**config.mk**
```make
export PLATFORM = asap7
export DESIGN_NAME = avalon_st_packet_arbiter
export DESIGN_NICKNAME = d
export VERILOG_FILES = /design/src/rtl/avalon_st_packet_arbiter.sv
export SDC_FILE = /design/constraint.sdc
export NUM_CORES = 1
export LEC_CHECK = 0
export ABC_AREA = 1
export BUFFER_PORTS_ARGS = -buffer_cell BUFx3_ASAP7_75t_R
export CAP_MARGIN = 20
export CORE_AREA = 1 1 22.8 23
export CORNER = TC
export CTS_CLUSTER_SIZE = 10
export DETAILED_ROUTE_END_ITERATION = 12
export DIE_AREA = 0 0 23.8 24
export PLACE_DENSITY = 0.47
export SLEW_MARGIN = 30
export SYNTH_ARGS = -nofsm -noshare
export SYNTH_HDL_FRONTEND = slang
export SYNTH_SLANG_ARGS = --single-unit
```
**constraint.sdc**
```tcl
# times in ps, capacitances in fF
create_clock -name clk -period 340 [get_ports clk]
set_input_delay 51 -clock clk [delete_from_list [all_inputs] [get_ports clk]]
set_output_delay 51 -clock clk [all_outputs]
set_load 0.5 [all_outputs]
```
**src/rtl/avalon_st_packet_arbiter.sv**
```systemverilog
// Packet-granular round-robin arbiter merging NUM_INPUTS Avalon-ST sources
// onto a single Avalon-ST sink. A grant is held from sop through eop.

package general_pack;

  // Bits needed to encode 0..value-1, never less than 1.
  function automatic int unsigned log2up_func(input int unsigned value);
    int unsigned result;
    result = 1;
    while ((64'd1 << result) < 64'(value)) result = result + 1;
    return result;
  endfunction

endpackage

module avalon_st_packet_arbiter #(
  parameter int unsigned NUM_INPUTS          = 4,
  parameter int unsigned DATA_WIDTH_IN_BYTES = 16,
  localparam int unsigned DW = 8 * DATA_WIDTH_IN_BYTES,
  localparam int unsigned EW = general_pack::log2up_func(DATA_WIDTH_IN_BYTES),
  localparam int unsigned CW = general_pack::log2up_func(NUM_INPUTS)
) (
  input  logic                             clk,
  input  logic                             rst,
  input  logic [NUM_INPUTS-1:0]            in_valid,
  input  logic [NUM_INPUTS-1:0][DW-1:0]    in_data,
  input  logic [NUM_INPUTS-1:0]            in_sop,
  input  logic [NUM_INPUTS-1:0]            in_eop,
  input  logic [NUM_INPUTS-1:0][EW-1:0]    in_empty,
  output logic [NUM_INPUTS-1:0]            in_ready,
  output logic                             out_valid,
  output logic [DW-1:0]                    out_data,
  output logic                             out_sop,
  output logic                             out_eop,
  output logic [EW-1:0]                    out_empty,
  output logic [CW-1:0]                    out_channel,
  input  logic                             out_ready
);

  typedef enum logic {
    IDLE     = 1'b0,
    TRANSFER = 1'b1
  } state_t;

  state_t state;
  state_t state_nxt;

  logic [CW-1:0] grant;
  logic [CW-1:0] grant_nxt;
  logic [CW-1:0] last_grant;
  logic [CW-1:0] last_grant_nxt;

  logic [NUM_INPUTS-1:0] req;
  logic                  found;
  logic [CW-1:0]         sel;

  logic          gnt_valid;
  logic [DW-1:0] gnt_data;
  logic          gnt_sop;
  logic          gnt_eop;
  logic [EW-1:0] gnt_empty;

  // Only a valid start-of-packet beat can request the stream.
  assign req = in_valid & in_sop;

  // Round-robin search: first requester above last_grant, else lowest at or below it.
  always_comb begin
    found = 1'b0;
    sel   = '0;
    for (int unsigned j = 0; j < NUM_INPUTS; j++) begin
      if (!found && req[j] && (CW'(j) > last_grant)) begin
        found = 1'b1;
        sel   = CW'(j);
      end
    end
    for (int unsigned j = 0; j < NUM_INPUTS; j++) begin
      if (!found && req[j] && (CW'(j) <= last_grant)) begin
        found = 1'b1;
        sel   = CW'(j);
      end
    end
  end

  // Select the granted input; only legal index codes are ever matched.
  always_comb begin
    gnt_valid = in_valid[0];
    gnt_data  = in_data[0];
    gnt_sop   = in_sop[0];
    gnt_eop   = in_eop[0];
    gnt_empty = in_empty[0];
    for (int unsigned j = 0; j < NUM_INPUTS; j++) begin
      if (grant == CW'(j)) begin
        gnt_valid = in_valid[j];
        gnt_data  = in_data[j];
        gnt_sop   = in_sop[j];
        gnt_eop   = in_eop[j];
        gnt_empty = in_empty[j];
      end
    end
  end

  // Next-state logic and combinational stream outputs.
  always_comb begin
    state_nxt      = state;
    grant_nxt      = grant;
    last_grant_nxt = last_grant;
    out_valid      = 1'b0;
    in_ready       = '0;
    out_data       = gnt_data;
    out_sop        = gnt_sop;
    out_eop        = gnt_eop;
    out_empty      = gnt_empty;
    out_channel    = grant;

    case (state)
      IDLE: begin
        if (found) begin
          grant_nxt = sel;
          state_nxt = TRANSFER;
        end
      end
      TRANSFER: begin
        out_valid = gnt_valid;
        for (int unsigned j = 0; j < NUM_INPUTS; j++) begin
          if (grant == CW'(j)) in_ready[j] = out_ready;
        end
        if (gnt_valid && out_ready && gnt_eop) begin
          state_nxt      = IDLE;
          last_grant_nxt = grant;
        end
      end
      default: state_nxt = IDLE;
    endcase
  end

  // State registers; reset leaves input 0 with first priority.
  always_ff @(posedge clk) begin
    if (rst) begin
      state      <= IDLE;
      grant      <= '0;
      last_grant <= CW'(NUM_INPUTS - 1);
    end else begin
      state      <= state_nxt;
      grant      <= grant_nxt;
      last_grant <= last_grant_nxt;
    end
  end

endmodule

```
==> results.txt, run 1 <==
The number of hold violations in the final report was 0. The critical path starts at out_channel[0]$_SDFFE_PP0P_. The layout overhead on the synthesized area is 91.2%. TritonCTS built the clock tree. The share of the Yosys chip area taken by registers is 0.0188.

The flow ran to the end, but the final reports show violations. The combinational power share is 0.929. The final antenna-violating net count is 0.

In this run, synthesis produced a sequential element count of 5. The number of buffers added on ports is 683. The starting density of the core came out at 0.163. The clock buffer count from CTS came out at 3. The data arrival at the endpoint of the critical path came out at 304 ps. The number of global-route vias before repair came out at 11.5k. Summed over all layers, the routed wires come to 5050 um. The minimum clock period came out at 355 ps.

The total power divided by cell area is 6130 nW/um2. The number of H-tree levels came out at 1. The share of synthesized area in the top cell type comes to 0.295. The first global-routing pass estimated 6840 um of wire. The total number of vias is 11.9k. The critical path endpoint category is a primary output. The post-route DRC violation count is 0. Across the whole layout, storage elements account for 1.52 um2. OR3x1 takes more of the synthesized area than any other cell. STA classifies the critical path startpoint as a flop. In this run the clock root is driven by a BUFx8. The clock latency on the worst-skew pair is 41 ps. The maximum number of pins on one net before global-route repair is 41. On the final layout, the worst hold slack is 32.2 ps.

The reg2reg setup slack is 41 ps. The floorplan die width is 23.8 um. Setup repair after global routing could not meet its margin everywhere. The utilization after layout came out at 0.311. After synthesis, the most frequently instantiated cells are 261 x OR3x1, 139 x INVx1, 136 x AOI21x1. The number of DRC markers after the initial detailed-route iteration came out at 190. At the end of routability-driven placement, the weighted congestion stood at 0.598. OR3x1 is the most common cell in the netlist. The length in cells of the worst reg-to-reg path is 8.

In the synthesized netlist the async set-or-reset flop fraction comes to 0. After clock tree synthesis, the clock-pin slew on the worst setup and hold paths is 9 ps. The fraction of final layout cells sized beyond drive strength 1 is 0.529.

The average wire length per cell after detail routing came out at 3.03 um. The number of distinct library cell variants in the gate-level netlist after synthesis came out at 25. The number of buffers between clock root and the deepest sink came out at 2.

Prior to clock tree synthesis, the placed netlist has a worst setup slack of 13.2 ps. The total inserted antenna cells came out at 0. Setup slack on the critical path of the routed design comes to -15.0 ps.

In this run the critical register-to-register path is captured at last_grant[0]$_SDFFE_PP1P_. The synthesis warning total is 1. The most frequently used flop master after synthesis is DFFHQNx1. The worst clock skew came out at 0.636 ps. Synthesis produced 837 cells. The final reports fail on setup timing. Dividing the final minimum period by the clock period gives 1.04. The total internal power is 0.559 mW. The number of placed I/O pins came out at 684. Across the VDD grid, the largest voltage drop is 2.02 mV. The data required time at the worst endpoint is 289 ps. The total global routing track utilization is 0.0963.

The detail-routed via count per cell came out at 7.13. The maximum fanout along the worst path came out at 13. Summed over all layers, the global routing overflow is 0. The number of pins exceeding their max-slew limit in the final report is 0. The multi-input combinational cells in the finished layout cover a total of 60.3 um2. After detailed placement, the total cell area comes to 139 um2. In this run the critical register-to-register path is launched from out_channel[0]$_SDFFE_PP0P_. The region available for standard cell placement spans 476 um2. The share of total power consumed by net switching is 0.384. Following the worst setup path forward leads to its endpoint at out_data[64]. The fill cell total of the finished layout came out at 2372.

The number of iterations in the first detailed-routing pass is 4. The mean post-synth cell area came out at 0.0926 um2. The number of core rows is 81. The clock sink total is 5. The critical path start-end classification is reg2out. The y dimension of the die is 24 um.

By area the synthesized netlist is led by OR3x1 29%, AOI21x1 20%, AO32x1 20%, INVx1 7.8%, BUFx2 5.1%. The final count of negative-setup-slack endpoints came out at 131. The number of nets in the synthesized netlist is 1380. The final layout contains 2050 nets. The standby leakage power came out at 151 nW. The tool flagged a number of max-cap violations equal to 0. The placed wire-length estimate came out at 3900 um. The post-synthesis cell area came out at 77.5 um2. The switching component of the power came out at 0.349 mW. The relative slew slack is 0.741. The top achievable clock speed came out at 2820 MHz. The finished cells cover 148 um2.

Of the total power, registers draw 0.027. The die outline area came out at 571 um2. The share of total power in the clock network came out at 0.044. At the pin with the least slew margin, the transition time is 82.8 ps. The worst hold path belongs to the class in2reg.
==> routing by layer <==
metal | track usage | up-vias | wire, um
M1 | - | 4423 | -
M2 | 0.185 | 5920 | 1640
M3 | 0.170 | 1128 | 2060
M4 | 0.0617 | 413 | 785
M5 | 0.0637 | 2 | 559
M6 | 0 | 0 | 0
M7 | 0 | - | 0
==> cell families (layout without fill, tap and decap cells) <==
group | Yosys count | in the layout | synth area share
AO/OA/AOI/OAI | 283 | 283 | 0.426
XOR/XNOR | 1 | 1 | 0.00207
buffers and inverters | 243 | 912 | 0.204
flip-flops | 5 | 5 | 0.0188
AND/OR/NAND/NOR | 305 | 305 | 0.349
==> cell usage in the layout (no fill, tap or decap), types with 2 or more instances in the layout <==
| cell type | count |
|---|---|
| NAND2x1 | 12 |
| BUFx8 | 5 |
| AO21x1 | 3 |
| NAND3x1 | 3 |
| OAI21x1 | 7 |
| BUFx10 | 5 |
| AND3x1 | 2 |
| AO32x1 | 131 |
| DFFHQNx3 | 2 |
| BUFx16f | 5 |
| BUFx6f | 25 |
| BUFx4f | 8 |
| BUFx12f | 20 |
| BUFx3 | 698 |
| DFFHQNx1 | 3 |
| OA21x2 | 2 |
| OA22x2 | 2 |
| NOR2x2 | 3 |
| AOI21x1 | 136 |
| AND2x2 | 13 |
| INVx1 | 139 |
| BUFx4 | 2 |
| NOR2x1 | 9 |
| OR3x1 | 261 |
| AOI22x1 | 2 |
==> repair_timing <==
action | 4_1_cts | 5_1_grt
setup buffers | 6 | 6
hold buffers | 0 | 0
gates cloned | 10 | 9
pin swaps | 23 | 18
resized for setup | 79 | 33
setup endpoints to repair | 135 | 136
==> stage by stage <==
stage / TNS (ps) / power (mW) / std cells
6_report: -1030 / 0.908 / 1668
5_1_grt: -2046 / 0.946 / 1668
4_1_cts: -827 / 0.881 / 1653
3_5_place_dp: 0 / 0.786 / 1633
3_3_place_gp: 0 / 0.789 / 1633
2_1_floorplan: 0 / 0.433 / 837
==> final cells by class <==
| cell class | instances | share of cell area |
|---|---|---|
| repair buffers | 767 | 0.504 |
| multi-input cells | 589 | 0.407 |
| inverters | 141 | 0.0424 |
| well taps | 162 | 0.0319 |
| flip-flops and latches | 5 | 0.0102 |
| clock buffers | 4 | 0.00403 |
==> worst min path at each step <==
stage	start	to	cells past startpoint
6_report	rst	last_grant[1]$_SDFFE_PP1P_	3
5_1_grt	rst	last_grant[0]$_SDFFE_PP1P_	3
4_1_cts	rst	last_grant[1]$_SDFFE_PP1P_	3
3_5_place_dp	last_grant[0]$_SDFFE_PP1P_	last_grant[0]$_SDFFE_PP1P_	3
3_3_place_gp	state$_SDFF_PP0_	out_channel[1]$_SDFFE_PP0P_	2
2_1_floorplan	rst	last_grant[0]$_SDFFE_PP1P_	2
==> state kept, by name, indices dropped and copies added (netlist names) <==
name,flops
last_grant,2
out_channel,2
state,1
==> worst max-delay path, stage by stage (launching register included) <==
cell	delay (ps)
DFFHQNx3	82
NOR2x2	32
BUFx6f	30
BUFx12f	23
OR3x1	36
AO32x1	32
BUFx3	18
==> power by group through the flow <==
| stage | Sequential (mW) | Combinational [mW] | Clock (mW) |
|---|---|---|---|
| 3_5_place_dp | 0.0248 | 0.761 | 0 |
| 4_1_cts | 0.0245 | 0.816 | 0.0405 |
| 2_1_floorplan | 0.0219 | 0.412 | 0 |
| 5_1_grt | 0.0247 | 0.880 | 0.0418 |
| 3_3_place_gp | 0.0247 | 0.764 | 0 |
| 6_report | 0.0245 | 0.843 | 0.0402 |
No activity file was read; power rests on OpenSTA's default activity.
==> run 2: changes to the inputs <==
- SKIP_CTS_REPAIR_TIMING: default -> 1
==> run 2 against run 1 <==
  * The flow still finishes with violations (setup timing)
  * Hold slack about the same
  * Largest power group unchanged
  * Critical endpoint is now out_data[4]
  * Sequential share of layout area hardly changed
  * Cell count shrank 1.1%
  * Flip-flop and latch count unchanged
  * Cell area is 3.0% lower
  * Count of clock-buffer cells in the layout unchanged
  * First-iteration DRC count grew 15%
  * Sequential power about the same
  * Clock power hardly changed
  * Setup slack lost 34 ps
==> results.txt, run 2 (synthesis results as in run 1) <==
The layout overhead on the synthesized area is 85.4%. The worst hold slack is 32.2 ps. The number of pins exceeding their max-slew limit in the final report came out at 0. The post-route DRC violation count is 0. The most common library cell in the layout ignoring fill and taps is BUFx3.

The average wire length per cell after detail routing is 2.89 um. The run finished, with violations left. The top achievable clock speed is 2570 MHz. In this run the register-to-register setup slack is 43 ps. The post-layout worst setup margin came out at -48.6 ps. The cell sitting at the root of the clock tree is a BUFx8. The worst hold path stage count is 3. The worst setup path is launched from a flop. TritonCTS built the clock tree. The floorplan core area came out at 476 um2. The die outline area is 571 um2. Headroom to the max-slew limit came out at 0.547. For this run, the share of the core covered by cells in the final layout is 0.302. Measured along the y axis, the die boundary spans 24 um. The worst-case IR drop observed on VDD is 1.69 mV. The data arrival at the endpoint of the critical path is 338 ps.

For this block, the via count after detailed routing is 11.6k. The setup path with the least slack is of type reg2out. Counting cells, the worst reg-to-reg path comes to 8. The number of buffers between clock root and the deepest sink is 2.

The overall overflow remaining after global route is 0. In this run the critical register-to-register path is launched from out_channel[0]$_SDFFE_PP0P_. The worst hold path begins at rst.

The total power divided by cell area came out at 6010 nW/um2. The number of global-route vias before repair is 11.3k. Along the worst path, the maximum fanout reaches 46.

The minimum clock period is 389 ps. The tool flagged a number of max-cap violations equal to 0. The fraction of final layout cells sized beyond drive strength 1 is 0.523.

The clock buffer count from CTS is 3. The final antenna-violating net count is 0. The total inserted antenna cells came out at 0. The number of core rows came out at 81. The slowest cell on the critical path is DFFHQNx3. The worst clock skew is 0.618 ps. The fill cell total of the finished layout came out at 2372. The endpoint of the worst hold-timing path is last_grant[1]$_SDFFE_PP1P_. The clock slew seen by the registers of the worst setup and hold paths came out at 9 ps. The worst hold-check path type is in2reg. The total number of nets in the final design came out at 2031. The wire-length estimate of the detail-placed layout is 3900 um.

The first detailed-routing pass took 4 iterations. Summed over all nets, wire length on M3 after detailed routing comes to 1910 um. The detail-routed via count per cell came out at 7.06. The post-route clock period utilization came out at 1.14. The critical path endpoint category is a primary output. The wire length of the first global-routing pass came out at 6600 um.

The final reports fail on setup timing. The wire length on M2 came out at 1540 um. The total M4 wirelength after detailed routing came out at 769 um. The total length of routed wires came out at 4770 um. For this block, the initial DRC count from the detailed router was 218.

Leaving out fill and tap cells, the most frequent cells in the layout are 702 x BUFx3, 261 x OR3x1, 139 x INVx1, 136 x AOI21x1, 131 x AO32x1. The data required time at the worst endpoint came out at 289 ps. The floorplan die width came out at 23.8 um. The endpoint of the worst-slack reg-to-reg timing path is last_grant[1]$_SDFFE_PP1P_. The maximum number of pins on one net before global-route repair came out at 71.

The starting density of the core came out at 0.163. The measured slew at the worst slew-check pin is 145 ps. Setup violations remaining at the end of the flow were counted as 133. Setup repair after global routing could not meet its margin everywhere.

For this design the static power due to leakage is 141 nW. Across every metal layer, demand over resource in global routing totals 0.0919. The final weighted congestion in routability-driven placement is 0.598.

Walking the worst path, the cells encountered are BUFx16f, BUFx4f, AOI21x1, INVx1, AO32x1, BUFx3. At the later pin of the worst-skew pair, clock insertion delay measures 41 ps. On the worst path, the slowest cell contributes a delay of 79 ps. Port buffering added 683 buffers.

For this design the top-level I/O count stands at 684. The clock sink total came out at 5. The number of hold violations in the final report was 0. The number of H-tree levels is 1.
[run 2: cell count changes in the layout (fill, tap and decap cells not counted)]
| cell | change |
|---|---|
| BUFx10 | -2 |
| BUFx12f | -9 |
| BUFx16f | -2 |
| BUFx3 | +4 |
| BUFx4 | -1 |
| BUFx4f | -1 |
| BUFx6f | -6 |
| BUFx8 | -2 |
[run 2: critical path, delay by kind of cell (launching register included)]
family                 cells  cell delay, ps
buffers and inverters      4             123
AOI/OAI and AO/OA          2              48
DFF                        1              79
[run 2: routing by layer]
| layer | share of wire | vias up | GRT usage |
|---|---|---|---|
| M7 | 0 | - | 0 |
| M4 | 0.16 | 417 | 0.0607 |
| M2 | 0.32 | 5740 | 0.180 |
| M6 | 0 | 0 | 0 |
| M3 | 0.40 | 1090 | 0.156 |
| M1 | - | 4385 | - |
| M5 | 0.12 | 4 | 0.0635 |
[run 2: report_power, final]
part / switching, mW / internal [mW] / leakage, nW
clock network: 0.00775 / 0.0325 / 0.784
logic: 0.324 / 0.475 / 139
registers: 0.00369 / 0.0209 / 1.32
total: 0.335 / 0.528 / 141
[run 2: cell type report]
class | count | area [um2] | share of cell area
well taps | 162 | 4.72 | 0.0329
clock buffers | 4 | 0.598 | 0.00416
flip-flops and latches | 5 | 1.52 | 0.0106
multi-input cells | 589 | 60.3 | 0.420
repair buffers | 748 | 70.2 | 0.489
inverters | 141 | 6.28 | 0.0437
[run 2: worst max path at each step]
stage | endpoint | start | cells after the start
finish | out_data[4] | out_channel[1]$_SDFFE_PP0P_ | 6
global route | out_data[4] | out_channel[1]$_SDFFE_PP0P_ | 6
CTS | out_data[23] | out_channel[0]$_SDFFE_PP0P_ | 5
detailed placement | out_data[23] | out_channel[0]$_SDFFE_PP0P_ | 5
global placement | out_valid | out_channel[0]$_SDFFE_PP0P_ | 7
floorplan | out_data[100] | out_channel[1]$_SDFFE_PP0P_ | 7
[run 2: metrics by stage]
| step | power [mW] | area (um2) | setup WS (ps) | instances | TNS, ps |
|---|---|---|---|---|---|
| floorplan | 0.433 | 77.5 | 77.1 | 837 | 0 |
| global placement | 0.789 | 139 | 17.3 | 1633 | 0 |
| detailed placement | 0.786 | 139 | 13.2 | 1633 | 0 |
| CTS | 0.829 | 139 | -32.0 | 1637 | -2490 |
| global route | 0.902 | 144 | -55.7 | 1649 | -4026 |
| finish | 0.863 | 144 | -48.6 | 1649 | -3188 |
==> run 3: changes to the inputs <==
- ABC_AREA: 1 -> 0
- CORE_AREA: 1 1 22.8 23 -> 1 1 22.2 22.4
- DIE_AREA: 0 0 23.8 24 -> 0 0 23.2 23.4
- PLACE_DENSITY: 0.47 -> 0.49
==> run 3 against run 2 <==
  * Fmax is 5.9% higher
  * Wire length rose by 8.4%
  * Count of clock-buffer cells in the layout unchanged
  * Register-to-register slack worse by 38 ps
  * Cell area up 8.9%
  * The run still ends with setup timing unresolved
==> results.txt, run 3 <==
The standby leakage power is 168 nW. TritonCTS built the clock tree. For this design the total switching power over the nets is 0.305 mW. The detail-routed via count per cell came out at 6.57. The starting density of the core came out at 0.190. Ranked by instance count, the synthesized netlist is headed by 269 x AO21x1, 266 x AND2x2, 135 x OR2x2. The largest incremental delay on the critical path is 79 ps. The y dimension of the die is 23.4 um.

The total inserted antenna cells came out at 0. For this run, the leading register cell type out of synthesis is DFFHQNx1. For this run, the post-layout net count is 2138. The number of hold violations in the final report came to 0. The register bit count reported by yosys came out at 5. The synthesis warning total is 1. The final weighted congestion in routability-driven placement came out at 0.600. For hold timing, the worst endpoint is last_grant[1]$_SDFFE_PP1P_.

The mean post-synth cell area is 0.0894 um2. The maximum fanout along the worst path came out at 39. In this run the number of H-tree levels came out at 1. The run finished, with violations left. The worst setup path is of the reg2out kind. The wire length on M2 came out at 1780 um. The worst hold path stage count came out at 2. Across the run, the number of max-cap violations was 0.

The post-synthesis cell area came out at 84.6 um2. The floorplan step defined a die boundary enclosing 543 um2. In this run, CTS created clock tree buffers numbering 3. Measured in cells, the most critical reg-to-reg path has a length of 7.

The relative slew slack came out at 0.612. In this run the critical register-to-register path is launched from out_channel[0]$_SDFFE_PP0P_. The M4 usage is 0.0645.

The async set-or-reset flop fraction in the synthesized netlist is 0. The sequential share of power came out at 0.025. The net count of the mapped netlist came out at 1490.

Across all setup checks in the final design, the least slack found is -26.9 ps. The total internal power came out at 0.634 mW. The measured slew at the worst slew-check pin came out at 124 ps. The number of buffers between clock root and the deepest sink came out at 2. Leaving out fill and tap cells, the most frequent cells in the layout are 689 x BUFx3, 268 x AO21x1, 216 x AND2x2, 135 x OR2x2, 133 x OA21x2. The routed design uses 708 um of M4 wire.

For this run, design rule violations remaining after detail routing come to 0. The floorplan core area came out at 446 um2. Input and output buffers added on the ports amount to 683. During I/O placement, the number of pins put on the boundary was 684. The most repeated cell in the gate-level netlist after synthesis is AO21x1. For this run, global-route usage on M2 was measured as 0.194.

By area the synthesized netlist is led by AO21x1 28%, AND2x2 27%, OA21x2 16%, OR2x2 14%, BUFx2 7.6%. The worst hold-check path type is in2reg. The portion of synthesized cell area occupied by the leading cell type is 0.278. Summed over all layers, the global routing overflow is 0. Timing analysis after detailed placement gives a worst setup slack of 17.1 ps. The number of global-route vias before repair was 10.9k. The share of total power in the clock network came out at 0.039. In this run the remaining antenna-violating nets after routing total 0. Traced cell by cell, the critical path runs through BUFx6f, BUFx12f, AND2x4, AO21x1, OR2x2, OA21x2, BUFx3.

In this run the most used layer during global routing was M2. The startpoint class of the critical path is a flop. The placed wire-length estimate is 3970 um. The total placed instance area is 145 um2. The number of distinct library cell variants in the gate-level netlist after synthesis is 21. Power spread over the standard cell area amounts to 6000 nW/um2. The clock slew seen by the registers of the worst setup and hold paths came out at 13 ps. At the worst endpoint, the required time is 289 ps.

The minimum clock period came out at 367 ps. The top achievable clock speed is 2730 MHz. Measured along the x axis, the die boundary spans 23.2 um. Of the synthesized area, sequential elements account for 0.0172.

The M3 layer usage reported by global route is 0.153. Measured on the finished design, the core utilization comes to 0.351. The number of DRC markers after the initial detailed-route iteration came out at 86.

The worst supply voltage drop on vdd came out at 2.09 mV. The worst setup path is captured at a primary output. The wire length of the first global-routing pass came out at 6690 um. The total length of routed wires came out at 5170 um.

Clock tree synthesis selected as its root buffer the cell BUFx4. The share of total power consumed by net switching came out at 0.324. Setup repair after global routing could not meet its margin everywhere. The final count of negative-setup-slack endpoints is 135. The reg2reg setup slack is 5 ps. From synthesis to final layout, the design area changed by 85.0%. The post-route standard cell area excluding fillers came out at 157 um2. For this design, the slowest cell found on the critical path is DFFHQNx3. The gate count of the mapped netlist came out at 947.

Data arrives at the worst endpoint at 316 ps. The post-route clock period utilization is 1.08. Of all cell types, the one taking the most synthesized area is AO21x1.

The combinational power share came out at 0.936. The number of iterations in the first detailed-routing pass came out at 4. The total global routing track utilization is 0.0995.

Leaving out fill and tap cells, the most frequent cell in the layout is BUFx3. The endpoint identified for the worst register-to-register timing path is last_grant[0]$_SDFFE_PP1P_. The sum of M3 wire segment lengths after detailed routing came out at 1880 um. The clock sink total is 5. The total number of vias came out at 11.5k. The maximum number of pins on one net before global-route repair came out at 185. The clock latency on the worst-skew pair came out at 46 ps. The average wire length per cell after detail routing is 2.95 um. The checks that failed: setup timing. The number of core rows came out at 78. The number of pins exceeding their max-slew limit in the final report is 0. The startpoint identified for the worst hold timing path is rst.

The clock arrives with 1.76 ps of skew. Of the cells placed in the final design, the portion with a size suffix greater than 1 is 0.806.
==> run 3: changes by cell type in the layout (fill, tap and decap cells not counted), sizes merged, moves of 4 or more <==
cell	previous run	this run
OA211	0	6
AO21	3	271
INV	141	13
AO32	131	1
AOI21	136	0
OA21	2	133
NOR2	12	1
OAI21	7	2
AND2	13	266
BUF	752	737
NAND2	13	9
OR2	0	135
AND4	0	4
OR3	261	3
==> run 3: power groups by stage <==
stage	Clock, mW	Combinational (mW)	Sequential, mW
after floorplan	0	0.460	0.0216
after global placement	0	0.789	0.0243
after detailed placement	0	0.789	0.0243
after CTS	0.0373	0.791	0.0239
after global routing	0.0389	0.917	0.0233
final	0.0370	0.879	0.0232
==> run 3: worst max path at each step <==
| stage | start | endpoint | slack [ps] | depth (start not counted) |
|---|---|---|---|---|
| global route | out_channel[0]$_SDFFE_PP0P_ | out_data[47] | -31 | 8 |
| finish | out_channel[0]$_SDFFE_PP0P_ | out_data[1] | -27 | 7 |
| floorplan | out_channel[0]$_SDFFE_PP0P_ | out_data[121] | 65 | 7 |
| global placement | out_channel[0]$_SDFFE_PP0P_ | out_data[14] | 22 | 6 |
| detailed placement | out_channel[0]$_SDFFE_PP0P_ | out_data[14] | 17 | 6 |
| CTS | out_channel[0]$_SDFFE_PP0P_ | out_data[14] | -33 | 6 |
==> run 3: logic make-up after synthesis <==
group	after synthesis	share of synthesized area
buf+inv	103	0.0860
simple gates	423	0.439
compound gates	416	0.458
flops	5	0.0172
==> run 3: area by class of cell <==
cell class	count	area [um2]
Clock buffer	4	0.510
Fill cell	2389	289
Inverter	13	0.729
Multi-Input combinational cell	839	78.8
Sequential cell	5	1.52
Tap cell	156	4.55
Timing Repair Buffer	733	70.4
==> run 3: worst max-delay path: cells and delay by family (launching register included) <==
kind	cells	cell delay (ps)
DFF	1	79
AOI/OAI and AO/OA	2	42
buffers and inverters	3	74
and+or+nand+nor	2	57
==> run 3: routing by layer <==
layer	up-vias	share of wire
M7	-	0
M6	4	0
M5	4	0.15
M4	457	0.14
M3	969	0.36
M2	5588	0.34
M1	4479	-
==> run 3: metrics by stage <==
stage / std cells / hold slack [ps] / TNS, ps / power [mW]
floorplan: 947 / 58.9 / 0 / 0.482
global placement: 1712 / 79.0 / 0 / 0.813
detailed placement: 1712 / 78.9 / 0 / 0.813
CTS: 1716 / 28.2 / -2464 / 0.852
global route: 1750 / 28.1 / -3293 / 0.979
finish: 1750 / 28.3 / -2105 / 0.939
